<file path="src/rtl/vend_dispatch.sv">
// vend_dispatch: vending-machine dispense controller.
// Collects coin credit, checks it against a selected product's price, runs the
// product motor for a fixed number of cycles, waits for the drop sensor, pays
// out change, and latches a jam fault if the product never drops.
// Optional feature: define VEND_RETRY_EN to retry the motor run once after
// the first drop-sensor timeout before declaring a fault.
// Ports:
//   CLK, RESET        clock (rising edge), synchronous active-high reset
//   COIN_VLD/COIN_VAL coin pulse and value
//   SEL_VLD/SEL/PRICE selection strobe, product index, price of that product
//   CANCEL            refund request (honoured only while holding credit)
//   SENSE             product-drop detector
//   MOTOR             one-hot motor drive
//   CREDIT            accumulated credit
//   CHANGE_VLD/CHANGE change or refund pulse and value
//   COIN_REJ          coin-rejected pulse
//   BUSY, FAULT       busy (check/run/wait/fault) and jam-fault flags
//   IND               state code
module vend_dispatch #(
  parameter int unsigned NPROD    = 4,
  parameter int unsigned CRED_W   = 4,
  parameter int unsigned RUN_CYC  = 5,
  parameter int unsigned WAIT_CYC = 6
) (
  input  logic                      CLK,
  input  logic                      RESET,
  input  logic                      COIN_VLD,
  input  logic [CRED_W-1:0]         COIN_VAL,
  input  logic                      SEL_VLD,
  input  logic [$clog2(NPROD)-1:0]  SEL,
  input  logic [CRED_W-1:0]         PRICE,
  input  logic                      CANCEL,
  input  logic                      SENSE,
  output logic [NPROD-1:0]          MOTOR,
  output logic [CRED_W-1:0]         CREDIT,
  output logic                      CHANGE_VLD,
  output logic [CRED_W-1:0]         CHANGE,
  output logic                      COIN_REJ,
  output logic                      BUSY,
  output logic                      FAULT,
  output logic [2:0]                IND
);

  localparam int unsigned SEL_W    = $clog2(NPROD);
  localparam int unsigned SEL_SPAN = 2 ** SEL_W;
  localparam int unsigned CNT_W    = 8;
  // One bit per encodable index; set only for indices that name a real channel.
  localparam logic [SEL_SPAN-1:0] SEL_MASK = SEL_SPAN'((64'd1 << NPROD) - 64'd1);

  typedef enum logic [2:0] {
    S_IDLE   = 3'd0,
    S_CREDIT = 3'd1,
    S_CHECK  = 3'd2,
    S_RUN    = 3'd3,
    S_WAIT   = 3'd4,
    S_PAY    = 3'd5,
    S_FAULT  = 3'd6
  } state_t;

  state_t             state_q, state_d;
  logic [CRED_W-1:0]  credit_q, credit_d;
  logic [SEL_W-1:0]   sel_q, sel_d;
  logic [CRED_W-1:0]  price_q, price_d;
  logic [CNT_W-1:0]   cnt_q, cnt_d;
  logic [NPROD-1:0]   motor_d;
  logic               change_vld_d, coin_rej_d, busy_d, fault_d;
  logic [CRED_W-1:0]  change_d;
  logic [CRED_W:0]    sum;
`ifdef VEND_RETRY_EN
  logic               retry_q, retry_d;
`endif

  assign CREDIT = credit_q;
  assign IND    = state_q;

  // Next-state and next-output logic.
  always_comb begin
    state_d      = state_q;
    credit_d     = credit_q;
    sel_d        = sel_q;
    price_d      = price_q;
    cnt_d        = cnt_q;
    change_vld_d = 1'b0;
    change_d     = '0;
    coin_rej_d   = COIN_VLD;
`ifdef VEND_RETRY_EN
    retry_d      = retry_q;
`endif
    sum = {1'b0, credit_q} + {1'b0, COIN_VAL};

    case (state_q)
      S_IDLE, S_CREDIT: begin
        if (state_q == S_CREDIT && CANCEL) begin
          // Refund wins over a coincident selection; a coincident coin bounces.
          change_vld_d = 1'b1;
          change_d     = credit_q;
          credit_d     = '0;
          state_d      = S_IDLE;
        end else begin
          coin_rej_d = COIN_VLD && sum[CRED_W];
          if (COIN_VLD && !sum[CRED_W]) begin
            credit_d = sum[CRED_W-1:0];
            state_d  = S_CREDIT;
          end
          if (SEL_VLD && SEL_MASK[SEL]) begin
            sel_d   = SEL;
            price_d = PRICE;
            state_d = S_CHECK;
          end
        end
      end
      S_CHECK: begin
        if (credit_q >= price_q) begin
          state_d = S_RUN;
          cnt_d   = '0;
        end else begin
          state_d = (credit_q == '0) ? S_IDLE : S_CREDIT;
        end
      end
      S_RUN: begin
        if (SENSE) begin
          state_d = S_PAY;
        end else if (cnt_q == CNT_W'(RUN_CYC - 1)) begin
          state_d = S_WAIT;
          cnt_d   = '0;
        end else begin
          cnt_d = cnt_q + CNT_W'(1);
        end
      end
      S_WAIT: begin
        if (SENSE) begin
          state_d = S_PAY;
        end else if (cnt_q == CNT_W'(WAIT_CYC - 1)) begin
          cnt_d = '0;
`ifdef VEND_RETRY_EN
          if (!retry_q) begin
            state_d = S_RUN;
            retry_d = 1'b1;
          end else begin
            state_d = S_FAULT;
          end
`else
          state_d = S_FAULT;
`endif
        end else begin
          cnt_d = cnt_q + CNT_W'(1);
        end
      end
      S_PAY:   state_d = S_IDLE;
      S_FAULT: state_d = S_FAULT;
      default: state_d = S_IDLE;
    endcase

    // PAY is only ever entered from RUN/WAIT, so this fires exactly once per vend.
    if (state_d == S_PAY) begin
      change_vld_d = 1'b1;
      change_d     = credit_q - price_q;
      credit_d     = '0;
`ifdef VEND_RETRY_EN
      retry_d      = 1'b0;
`endif
    end

    motor_d = (state_d == S_RUN) ? (NPROD'(1) << sel_d) : '0;
    busy_d  = (state_d == S_CHECK) || (state_d == S_RUN) ||
              (state_d == S_WAIT)  || (state_d == S_FAULT);
    fault_d = (state_d == S_FAULT);
  end

  // State and registered outputs.
  always_ff @(posedge CLK) begin
    if (RESET) begin
      state_q    <= S_IDLE;
      credit_q   <= '0;
      sel_q      <= '0;
      price_q    <= '0;
      cnt_q      <= '0;
      MOTOR      <= '0;
      CHANGE_VLD <= 1'b0;
      CHANGE     <= '0;
      COIN_REJ   <= 1'b0;
      BUSY       <= 1'b0;
      FAULT      <= 1'b0;
`ifdef VEND_RETRY_EN
      retry_q    <= 1'b0;
`endif
    end else begin
      state_q    <= state_d;
      credit_q   <= credit_d;
      sel_q      <= sel_d;
      price_q    <= price_d;
      cnt_q      <= cnt_d;
      MOTOR      <= motor_d;
      CHANGE_VLD <= change_vld_d;
      CHANGE     <= change_d;
      COIN_REJ   <= coin_rej_d;
      BUSY       <= busy_d;
      FAULT      <= fault_d;
`ifdef VEND_RETRY_EN
      retry_q    <= retry_d;
`endif
    end
  end

endmodule

</file>
<file path="config.mk">
export PLATFORM = asap7
export DESIGN_NAME = vend_dispatch
export DESIGN_NICKNAME = d
export VERILOG_FILES = /design/src/rtl/vend_dispatch.sv
export SDC_FILE = /design/constraint.sdc
export NUM_CORES = 1
export LEC_CHECK = 0
export BUFFER_PORTS_ARGS = -buffer_cell BUFx2_ASAP7_75t_R
export CELL_PAD_IN_SITES_DETAIL_PLACEMENT = 0
export CELL_PAD_IN_SITES_GLOBAL_PLACEMENT = 1
export CORE_AREA = 1.2 1.2 9.3 9.5
export CORNER = TC
export DETAILED_ROUTE_END_ITERATION = 8
export DIE_AREA = 0 0 10.5 10.7
export PLACE_DENSITY_LB_ADDON = 0.1
export SLEW_MARGIN = 15
export SYNTH_ARGS = -nofsm -noshare
export SYNTH_HDL_FRONTEND = slang
export SYNTH_SLANG_ARGS = --single-unit
</file>
<file path="constraint.sdc">
# times in ps, capacitances in fF
create_clock -name CLK -period 330 [get_ports CLK]
set_input_delay 16.5 -clock CLK [delete_from_list [all_inputs] [get_ports CLK]]
set_output_delay 16.5 -clock CLK [all_outputs]
set_load 0.5 [all_outputs]
</file>
Yosys cells after proc, flatten, opt, wreduce, memory -nomap -nowiden
Cells that the tools add are included.
{"block": "word_totals", "register_bits": 33, "input_bits": 16, "output_inout_bits": 19, "word_cells": 83}
{"block": "op_classes", "n_bitwise": 2, "reduce_logical": 18, "n_mux": 31, "eq_ne": 15, "shift": 1, "order_cmp": 2, "addsub": 3}
{"operator": "2-to-1 mux 8 bit", "n": 5}
{"operator": "one-hot mux 8 bit (3 select lines)", "n": 1}
{"operator": "2-to-1 mux 3 bit", "n": 7}
{"operator": "2-to-1 mux 4 bit", "n": 5}
{"operator": "equality test 8 x 3 -> 1 bit, second input constant", "n": 2}
{"operator": "equality test 3 bit, second input constant", "n": 5}
{"operator": "one-hot mux 3 bit (5 select lines)", "n": 1}
{"operator": "equality test 3 x 2 -> 1 bit, second input constant", "n": 4}
{"operator": "adder 8 x 1 -> 8 bit, second input constant", "n": 1}
{"operator": "2-to-1 mux 2 bit", "n": 4}
{"operator": "2-to-1 mux 1 bit", "n": 7}
{"operator": "!= test 2 bit, second input constant", "n": 3}
{"operator": "OR reduction 2 bit", "n": 3}
{"operator": "adder 4 x 4 -> 5 bit", "n": 1}
{"operator": ">= comparator 4 bit", "n": 1}
{"operator": "logical AND 1 bit", "n": 4}
{"operator": "zero test 4 bit", "n": 1}
{"operator": "AND reduction 4 bit", "n": 1}
{"operator": "<< shifter 1 x 2 -> 4 bit, first input constant", "n": 1}
{"operator": "subtractor 4 bit", "n": 1}
{"operator": "equality test 3 x 1 -> 1 bit, second input constant", "n": 1}
{"operator": "zero test 3 bit", "n": 1}
{"operator": "logical OR 1 bit", "n": 3}
{"operator": "less-than comparator 2 x 3 -> 1 bit, second input constant", "n": 1}
{"operator": "7 further kinds", "n": 8}

Depth between registers and ports, before layout
Gate-level depths: netlist of run 1.
{"block": "depth", "word_depth": 11, "mapped_depth": 9, "depth_no_buf": 9}

Worst setup path before layout of run 1
OpenSTA, ideal clock, no wires.
{"block": "synth_path", "path_type": "register to register", "from": "register credit_q[0] (netlist: CREDIT[0])", "to": "register credit_q[1] (netlist: CREDIT[1])", "path_slack_ps": 36.9, "arrival_ps": 272.9, "path_stages_with_launch": 10, "n_path_buf": 0, "required_ps": 309.8, "period_less_slack_ps": 293.1, "setup_ps": 20.2, "cell_sequence": "DFFHQNx1 > INVx1 > NAND2x1 > FAx1 > INVx1 > MAJx2 > MAJx2 > NAND2x1 > AND3x1 > OA211x2"}
{"block": "synth_between", "elab_chain_len": 9, "elab_cells_between_ends": 17, "cone_classes": "add/sub: 1; order compare: 1; eq/ne: 1; mux: 8; reduce/logical: 6"}
{"element": "start, declared", "line": "61", "rtl": "logic [CRED_W-1:0] credit_q, credit_d;"}
{"element": "start signal, assigned", "line": "189", "rtl": "credit_q <= credit_d;"}
{"element": "adder 4 x 4 -> 5 bit", "line": "89", "rtl": "sum = {1'b0, credit_q} + {1'b0, COIN_VAL};"}
{"element": "zero test 1 bit", "line": "101", "rtl": "if (COIN_VLD && !sum[CRED_W]) begin"}
{"element": "logical AND 1 bit", "line": "101"}
{"element": "2-to-1 mux 3 bit", "line": "101"}
{"element": "2-to-1 mux 3 bit", "line": "105", "rtl": "if (SEL_VLD && SEL_MASK[SEL]) begin"}
{"element": "2-to-1 mux 3 bit", "line": "93", "rtl": "if (state_q == S_CREDIT && CANCEL) begin"}
{"element": "one-hot mux 3 bit (5 select lines)", "line": "91", "rtl": "case (state_q)"}
{"element": "equality test 3 bit", "line": "155", "rtl": "if (state_d == S_PAY) begin"}
{"element": "OR reduction 2 bit (no line)"}
Several ways; a longest one is shown, not always the timed one. The select of a mux whose other input is x is not followed.
A chain may end at the register's enable or synchronous reset.

Worst setup path after layout of run 1
{"block": "layout_path", "from": "register credit_q[0] (netlist: CREDIT[0])", "to": "register cnt_q[4]"}
{"block": "layout_between", "elab_chain_len": 3}
{"element": ">= comparator 4 bit", "line": "113", "rtl": "if (credit_q >= price_q) begin"}
{"element": "!= test 2 bit (no line)"}
{"element": "AND reduction 4 bit (no line)"}
{"element": "end signal, assigned", "line": "192", "rtl": "cnt_q <= cnt_d;"}
{"element": "end, declared", "line": "64", "rtl": "logic [CNT_W-1:0] cnt_q, cnt_d;"}
Every way passes these cells.

==> flow_metrics.py, run 1 <==
metrics = {
    "clocking": {
        "cts.repair_timing.setup_buffer_count": 0,
        "cts_hold_buf": 11,
        "cts_made_buffers": 5,
        "post_cts_resized": 0,
        "clock_sinks": 33,
        "clock_pin_transition_on_the_worst_setup_and_hold_timing_paths_ps": 36,
        "tritoncts": "done",
        "ctsHtreeMaxLevel": 2,
        "clock_latency_ps": 53,
        "cts_root_buf": "BUFx2",
        "cts-root-to-sink-buffers": 2,
    },
    "yosys": {
        "seq_area_frac_synth": 0.377,
        "post_synth_fa_ha_maj_area_fraction": 0.0422,
        "dominantRegCellSynth": "DFFHQNx1",
        "synth_comb_area_leader": "simple AND/OR/NAND/NOR gates",
        "synth_top_cell_by_area": "DFFHQNx1",
        "top_area_cell_type_share_of_the_netlist_area": 0.377,
        "synth-compound-area-share": 0.205,
        "ys_top_cells_by_area": "DFFHQNx1, AND3x1, INVx1",
        "async_reset_ff_frac": 0,
        "netlist_area_um2": 25.5,
        "synth-warning-count": 1,
        "yosys_register_bits": 33,
        "syn-instance-count": 203,
        "synth_xor_area_frac": 0.0445,
        "synthesis.area_per_instance_um2": 0.126,
        "yosys.area_share.simple": 0.236,
        "synth.net_count": 223,
        "synth.lib_cells_used.distinct": 34,
    },
    "route": {
        "detail_route.wl_per_cell_um": 1.56,
        "detailedRoute.firstPassIterationCount": 2,
        "antenna_violating_nets_post_route": 0,
        "via_per_inst": 5.76,
        "drt_drc_violations_left": 0,
        "drtIter0Drc": 35,
        "totalWireLength_um": 488,
        "detailroute.via_count": 1796,
    },
    "outcome": {
        "outcome": "completed",
    },
    "final_layout": {
        "drive_gt1_frac": 0.456,
        "synthToLayoutAreaGrowth_pct": 21.9,
        "antenna_cells_inserted": 0,
        "final_common_cell": "BUFx2",
        "fillCellCount": 372,
        "layout_common_cells": "BUFx2, DFFHQNx1, INVx1",
        "sequential_cell_area_um2": 9.62,
        "final_nets": 271,
        "multi_input_area_um2": 13.5,
    },
    "floorplanning": {
        "initial_core_util": 0.392,
        "die_ar_um2": 112,
        "boundaryPins": 35,
        "die-width_um": 10.5,
        "coreArea_um2": 65.2,
        "die_y_um": 10.7,
        "number_of_rows_created_at_floorplan": 30,
    },
    "power": {
        "max_ir_drop_vdd_uv": 3030,
        "pwr-share-clk": 0.263,
        "pwr_density_cell_nw_per_um2": 11600,
        "share_comb_of_total_power": 0.330,
        "power.share.switching": 0.317,
        "p_int_uw": 246,
        "switching_power_uw": 114,
        "power_leakage_nw": 28.2,
        "p_total_uw": 361,
        "seq_power_share": 0.407,
    },
    "hold_path": {
        "worst_hold_path_type": "in -> reg",
        "hold_depth": 4,
    },
    "sta": {
        "worst_slew_margin_rel": 0.667,
        "maxSlewViolCount": 0,
        "final.min_clock_period_ps": 316,
        "setup_repair_after_global_routing_missed_its_margin": "no",
        "tightestPinTransition_ps": 107,
        "setup_viol": 0,
        "maxClockFrequency_ghz": 3.17,
        "min_period_over_period": 0.957,
        "aggregate_negative_setup_slack_ps": 0,
        "final.setup_skew_ps": 4.41,
        "fin_worst_hold_slack_ps": 4.25,
        "final_count_of_hold_timing_violations": 0,
    },
    "worst_setup_path": {
        "rr_worst_depth": 7,
        "cp.required_ps": 373,
        "critical_path_peak_fanout": 9,
        "worstPathArrival_ps": 359,
        "critical_path.top_delay_family": "compound AO/OA/AOI/OAI gates",
        "criticalPathCategory": "reg -> reg",
        "worst_path_largest_cell_delay_ps": 71,
        "setup.worst_path.start_class": "flip-flop",
        "critical_path_buf_inv_count": 0,
        "crit_chain": "NAND2x1, FAx1, AO21x1, AO221x1, AO21x2, XOR2x2, AND2x2",
        "crit_cells": 7,
        "crit_path_end_kind": "flip-flop",
        "critical_path.slowest_cell": "DFFHQNx1",
    },
    "grt": {
        "grt_pass1_wl_um": 787,
        "gr-total-overflow": 0,
        "grt_usage": 0.0549,
        "grt_pass1_vias": 1713,
        "grt_start_max_net_pins": 17,
    },
    "job": {
        "cap_viol_max_count": 0,
    },
    "placement": {
        "dp_hpwl_um": 385,
        "place_congestion": 0.538,
        "placement.io_buffers": 34,
    },
}
[registers in the layout, summed over array words and instances (netlist names), 2 cells and up]
register,cells
IND,3
sel_q,2
CHANGE,4
cnt_q,8
price_q,4
CREDIT,4
MOTOR,4
[cell families after synthesis]
kind of cell,Yosys count
XOR/XNOR,7
AND/OR/NAND/NOR,67
buffers and inverters,43
flip-flops,33
AO/OA/AOI/OAI,47
adder cells (fa/ha/maj),6
[cells in the mapped netlist (3+ instances only)]
master / count
INVx2: 3
AND4x1: 4
XOR2x2: 3
AND3x1: 16
OA211x2: 9
OAI21x1: 4
XNOR2x2: 3
OA21x2: 10
AO21x1: 10
AND2x2: 12
BUFx2: 4
AO21x2: 5
OR2x2: 5
OR3x1: 6
NAND2x1: 14
INVx1: 31
NOR2x1: 5
DFFHQNx1: 33
FAx1: 4
[worst register-to-register path: cells and delay by family (launching register included)]
family          cells  stage delay (ps)
compound gates      3              126
flops               1               71
simple gates        2               48
xor+xnor            1               35
fa+ha+maj           1               27
[final timing paths]
| kind | start | to | slack, ps |
|---|---|---|---|
| worst max-delay path | CREDIT[0] | cnt_q[4] | 14 |
| worst min-delay path | SEL[1] | sel_q[1] | 4 |
| worst max register to register | CREDIT[0] | cnt_q[4] | 14 |
| worst min register to register | cnt_q[1] | cnt_q[1] | 65 |
[power by group through the flow]
stage | sequential (mW) | combinational (mW) | clock (mW)
after floorplan | 0.149 | 0.101 | 0
after global placement | 0.153 | 0.118 | 0
after detailed placement | 0.153 | 0.118 | 0
after CTS | 0.147 | 0.120 | 0.0961
after global routing | 0.148 | 0.126 | 0.100
final | 0.147 | 0.119 | 0.0948
[per-layer routing]
metal | wire, um | global-route usage | vias up | share of wire
M1 | - | - | 759 | -
M2 | 214 | 0.123 | 936 | 0.44
M3 | 218 | 0.104 | 80 | 0.45
M4 | 35 | 0.0230 | 21 | 0.072
M5 | 20 | 0.0175 | 0 | 0.041
M6 | 0 | 0 | 0 | 0
M7 | 0 | 0 | - | 0
[final cells by class]
type                    instances  share of cell area
flip-flops and latches         33               0.309
inverters                      35              0.0538
multi-input cells             127               0.433
clock inverters                 2             0.00562
well taps                      60              0.0562
clock buffers                   6              0.0257
repair buffers                 49               0.117
[stage by stage]
stage / cells / utilization / area (um^2) / setup WS [ps]
6_report: 312 / 0.478 / 31.1 / 14.1
5_1_grt: 312 / 0.478 / 31.1 / 5.98
4_1_cts: 312 / 0.478 / 31.1 / 14.2
3_5_place_dp: 293 / 0.451 / 29.4 / 16.1
3_3_place_gp: 293 / 0.451 / 29.4 / 20.3
2_1_floorplan: 203 / - / 25.5 / 36.9
Note: power is estimated with default switching activity, not from simulation.
==> run 2, diff against run 1 <==
--- a/config.mk
+++ b/config.mk
@@ -8,10 +8,10 @@
 export BUFFER_PORTS_ARGS = -buffer_cell BUFx2_ASAP7_75t_R
 export CELL_PAD_IN_SITES_DETAIL_PLACEMENT = 0
 export CELL_PAD_IN_SITES_GLOBAL_PLACEMENT = 1
-export CORE_AREA = 1.2 1.2 9.3 9.5
+export CORE_AREA = 1.2 1.2 9 9.2
 export CORNER = TC
 export DETAILED_ROUTE_END_ITERATION = 8
-export DIE_AREA = 0 0 10.5 10.7
+export DIE_AREA = 0 0 10.2 10.4
 export PLACE_DENSITY_LB_ADDON = 0.1
 export SLEW_MARGIN = 15
 export SYNTH_ARGS = -nofsm -noshare
==> constraint.sdc (replaced) <==
# times in ps, capacitances in fF
create_clock -name CLK -period 315 [get_ports CLK]
set_input_delay 15.75 -clock CLK [delete_from_list [all_inputs] [get_ports CLK]]
set_output_delay 15.75 -clock CLK [all_outputs]
set_load 0.5 [all_outputs]
==> run 2 against run 1 <==
Compared with the run above:
- sequential cell count unchanged
- first-iteration DRC count unchanged
- critical path type unchanged
- die area decreased by 5.6%
- critical path depth unchanged
- count of clock-buffer cells in the layout increased by 2
- clock power decreased by 13%
- setup slack improved by 0.26 ps
- via count increased by 6.1%
- register-to-register slack about the same
==> flow_metrics.py, run 2 (synthesis results as in run 1) <==
metrics = {
    "outcome": {
        "outcome": "completed",
    },
    "worst_setup_path": {
        "cp.required_ps": 354,
        "rr_worst_depth": 7,
        "worst_path_largest_cell_delay_ps": 68,
        "crit_path_end_kind": "flip-flop",
        "worstPathArrival_ps": 340,
        "crit_chain": "NAND2x1, FAx1, AO21x1, AO221x2, AO21x2, XOR2x2, AND2x2",
        "setup.worst_path.start_class": "flip-flop",
        "criticalPathCategory": "reg -> reg",
        "critical_path_peak_fanout": 5,
        "critical_path.slowest_cell": "DFFHQNx1",
    },
    "sta": {
        "postLayoutSetupSlackWorst_ps": 14.3,
        "min_period_over_period": 0.955,
        "final_count_of_hold_timing_violations": 0,
        "fin_worst_hold_slack_ps": 3.61,
        "aggregate_negative_setup_slack_ps": 0,
        "setup_viol": 0,
        "final.min_clock_period_ps": 301,
        "maxClockFrequency_ghz": 3.33,
        "final.setup_skew_ps": 5.28,
        "maxSlewViolCount": 0,
        "tightestPinTransition_ps": 106,
        "worst_slew_margin_rel": 0.668,
        "setup_repair_after_global_routing_missed_its_margin": "no",
    },
    "floorplanning": {
        "die_ar_um2": 106,
        "boundaryPins": 35,
        "die_y_um": 10.4,
        "initial_core_util": 0.422,
        "number_of_rows_created_at_floorplan": 29,
        "die-width_um": 10.2,
        "coreArea_um2": 60.5,
    },
    "clocking": {
        "cts_made_buffers": 5,
        "cts_root_buf": "BUFx2",
        "tritoncts": "done",
        "clock_latency_ps": 52,
        "ctsHtreeMaxLevel": 2,
        "clock_sinks": 33,
        "clock_pin_transition_on_the_worst_setup_and_hold_timing_paths_ps": 32,
        "cts-root-to-sink-buffers": 2,
    },
    "final_layout": {
        "fillCellCount": 340,
        "instances_no_fill": 312,
        "max_flop_register": "cnt_q",
        "drive_gt1_frac": 0.465,
        "final_common_cell": "BUFx2",
        "synthToLayoutAreaGrowth_pct": 22.2,
        "final_nets": 273,
        "layout_common_cells": "BUFx2, DFFHQNx1, INVx1",
        "largest_register_ffs": 8,
        "antenna_cells_inserted": 0,
    },
    "route": {
        "totalWireLength_um": 517,
        "m2Wirelength_um": 197,
        "detailroute.wirelength.m3_um": 254,
        "drtIter0Drc": 35,
        "via_per_inst": 6.11,
        "detailroute.via_count": 1906,
        "drt_drc_violations_left": 0,
        "detail_route.wl_per_cell_um": 1.66,
        "detailedRoute.firstPassIterationCount": 2,
        "wl_m4_um": 40,
        "antenna_violating_nets_post_route": 0,
    },
    "power": {
        "power_leakage_nw": 28.5,
        "pwr_density_cell_nw_per_um2": 11800,
        "p_total_uw": 368,
        "max_ir_drop_vdd_uv": 2950,
    },
    "job": {
        "cap_viol_max_count": 0,
    },
    "hold_path": {
        "hold_depth": 4,
        "worst_hold_path_type": "in -> reg",
    },
    "placement": {
        "dp.cells": 294,
        "dp_hpwl_um": 409,
        "detailedPlace.worstSlack_ps": 2.66,
        "placement.io_buffers": 34,
        "place_congestion": 0.539,
    },
    "grt": {
        "grt_pass1_vias": 1851,
        "gr-total-overflow": 0,
        "grt_pass1_wl_um": 831,
        "grt_start_max_net_pins": 17,
        "grt_usage": 0.0613,
    },
}
-- run 2: worst paths after layout --
check        startpoint        to  slack (ps)
max           CREDIT[0]  cnt_q[4]          14
min              SEL[0]  MOTOR[2]           4
max reg2reg   CREDIT[0]  cnt_q[4]          14
min reg2reg    cnt_q[1]  cnt_q[1]          64
-- run 2: area by class of cell --
class,instances,area (um^2),share of cell area
Timing Repair Buffer,50,3.76,0.121
Inverter,35,1.69,0.0542
Clock buffer,8,0.802,0.0257
Sequential cell,33,9.62,0.308
Multi-Input combinational cell,128,13.6,0.437
Tap cell,58,1.69,0.0542
-- run 2: power by group --
part,internal [mW],switching (mW)
clock,0.0408,0.0414
sequential,0.142,0.0112
combinational,0.0682,0.0642
total,0.251,0.117
-- run 2: timing repair --
action | in CTS | in global routing
resized for setup | 1 | 1
hold endpoints to repair | 10 | 0
setup buffers | 0 | 1
cloned | 0 | 1
hold buffers | 8 | 0
pin swaps | 0 | 3
endpoints found under the setup margin | 1 | 2
-- run 2: worst max-delay path: cells and delay by family (launching register included) --
family          cells  cell delay (ps)
compound gates      3              112
xor+xnor            1               34
fa+ha+maj           1               25
flops               1               68
simple gates        2               48
-- run 2: per-stage QoR --
step | utilization | cell area (um^2)
3_3_place_gp | 0.489 | 29.6
6_report | 0.516 | 31.2
2_1_floorplan | - | 25.5
3_5_place_dp | 0.489 | 29.6
5_1_grt | 0.516 | 31.2
4_1_cts | 0.512 | 31.0
-- run 2: per-layer routing --
| metal | part of all wire | track usage |
|---|---|---|
| M2 | 0.38 | 0.130 |
| M3 | 0.49 | 0.123 |
| M4 | 0.077 | 0.0207 |
| M5 | 0.048 | 0.0241 |
| M6 | 0 | 0 |
| M7 | 0 | 0 |
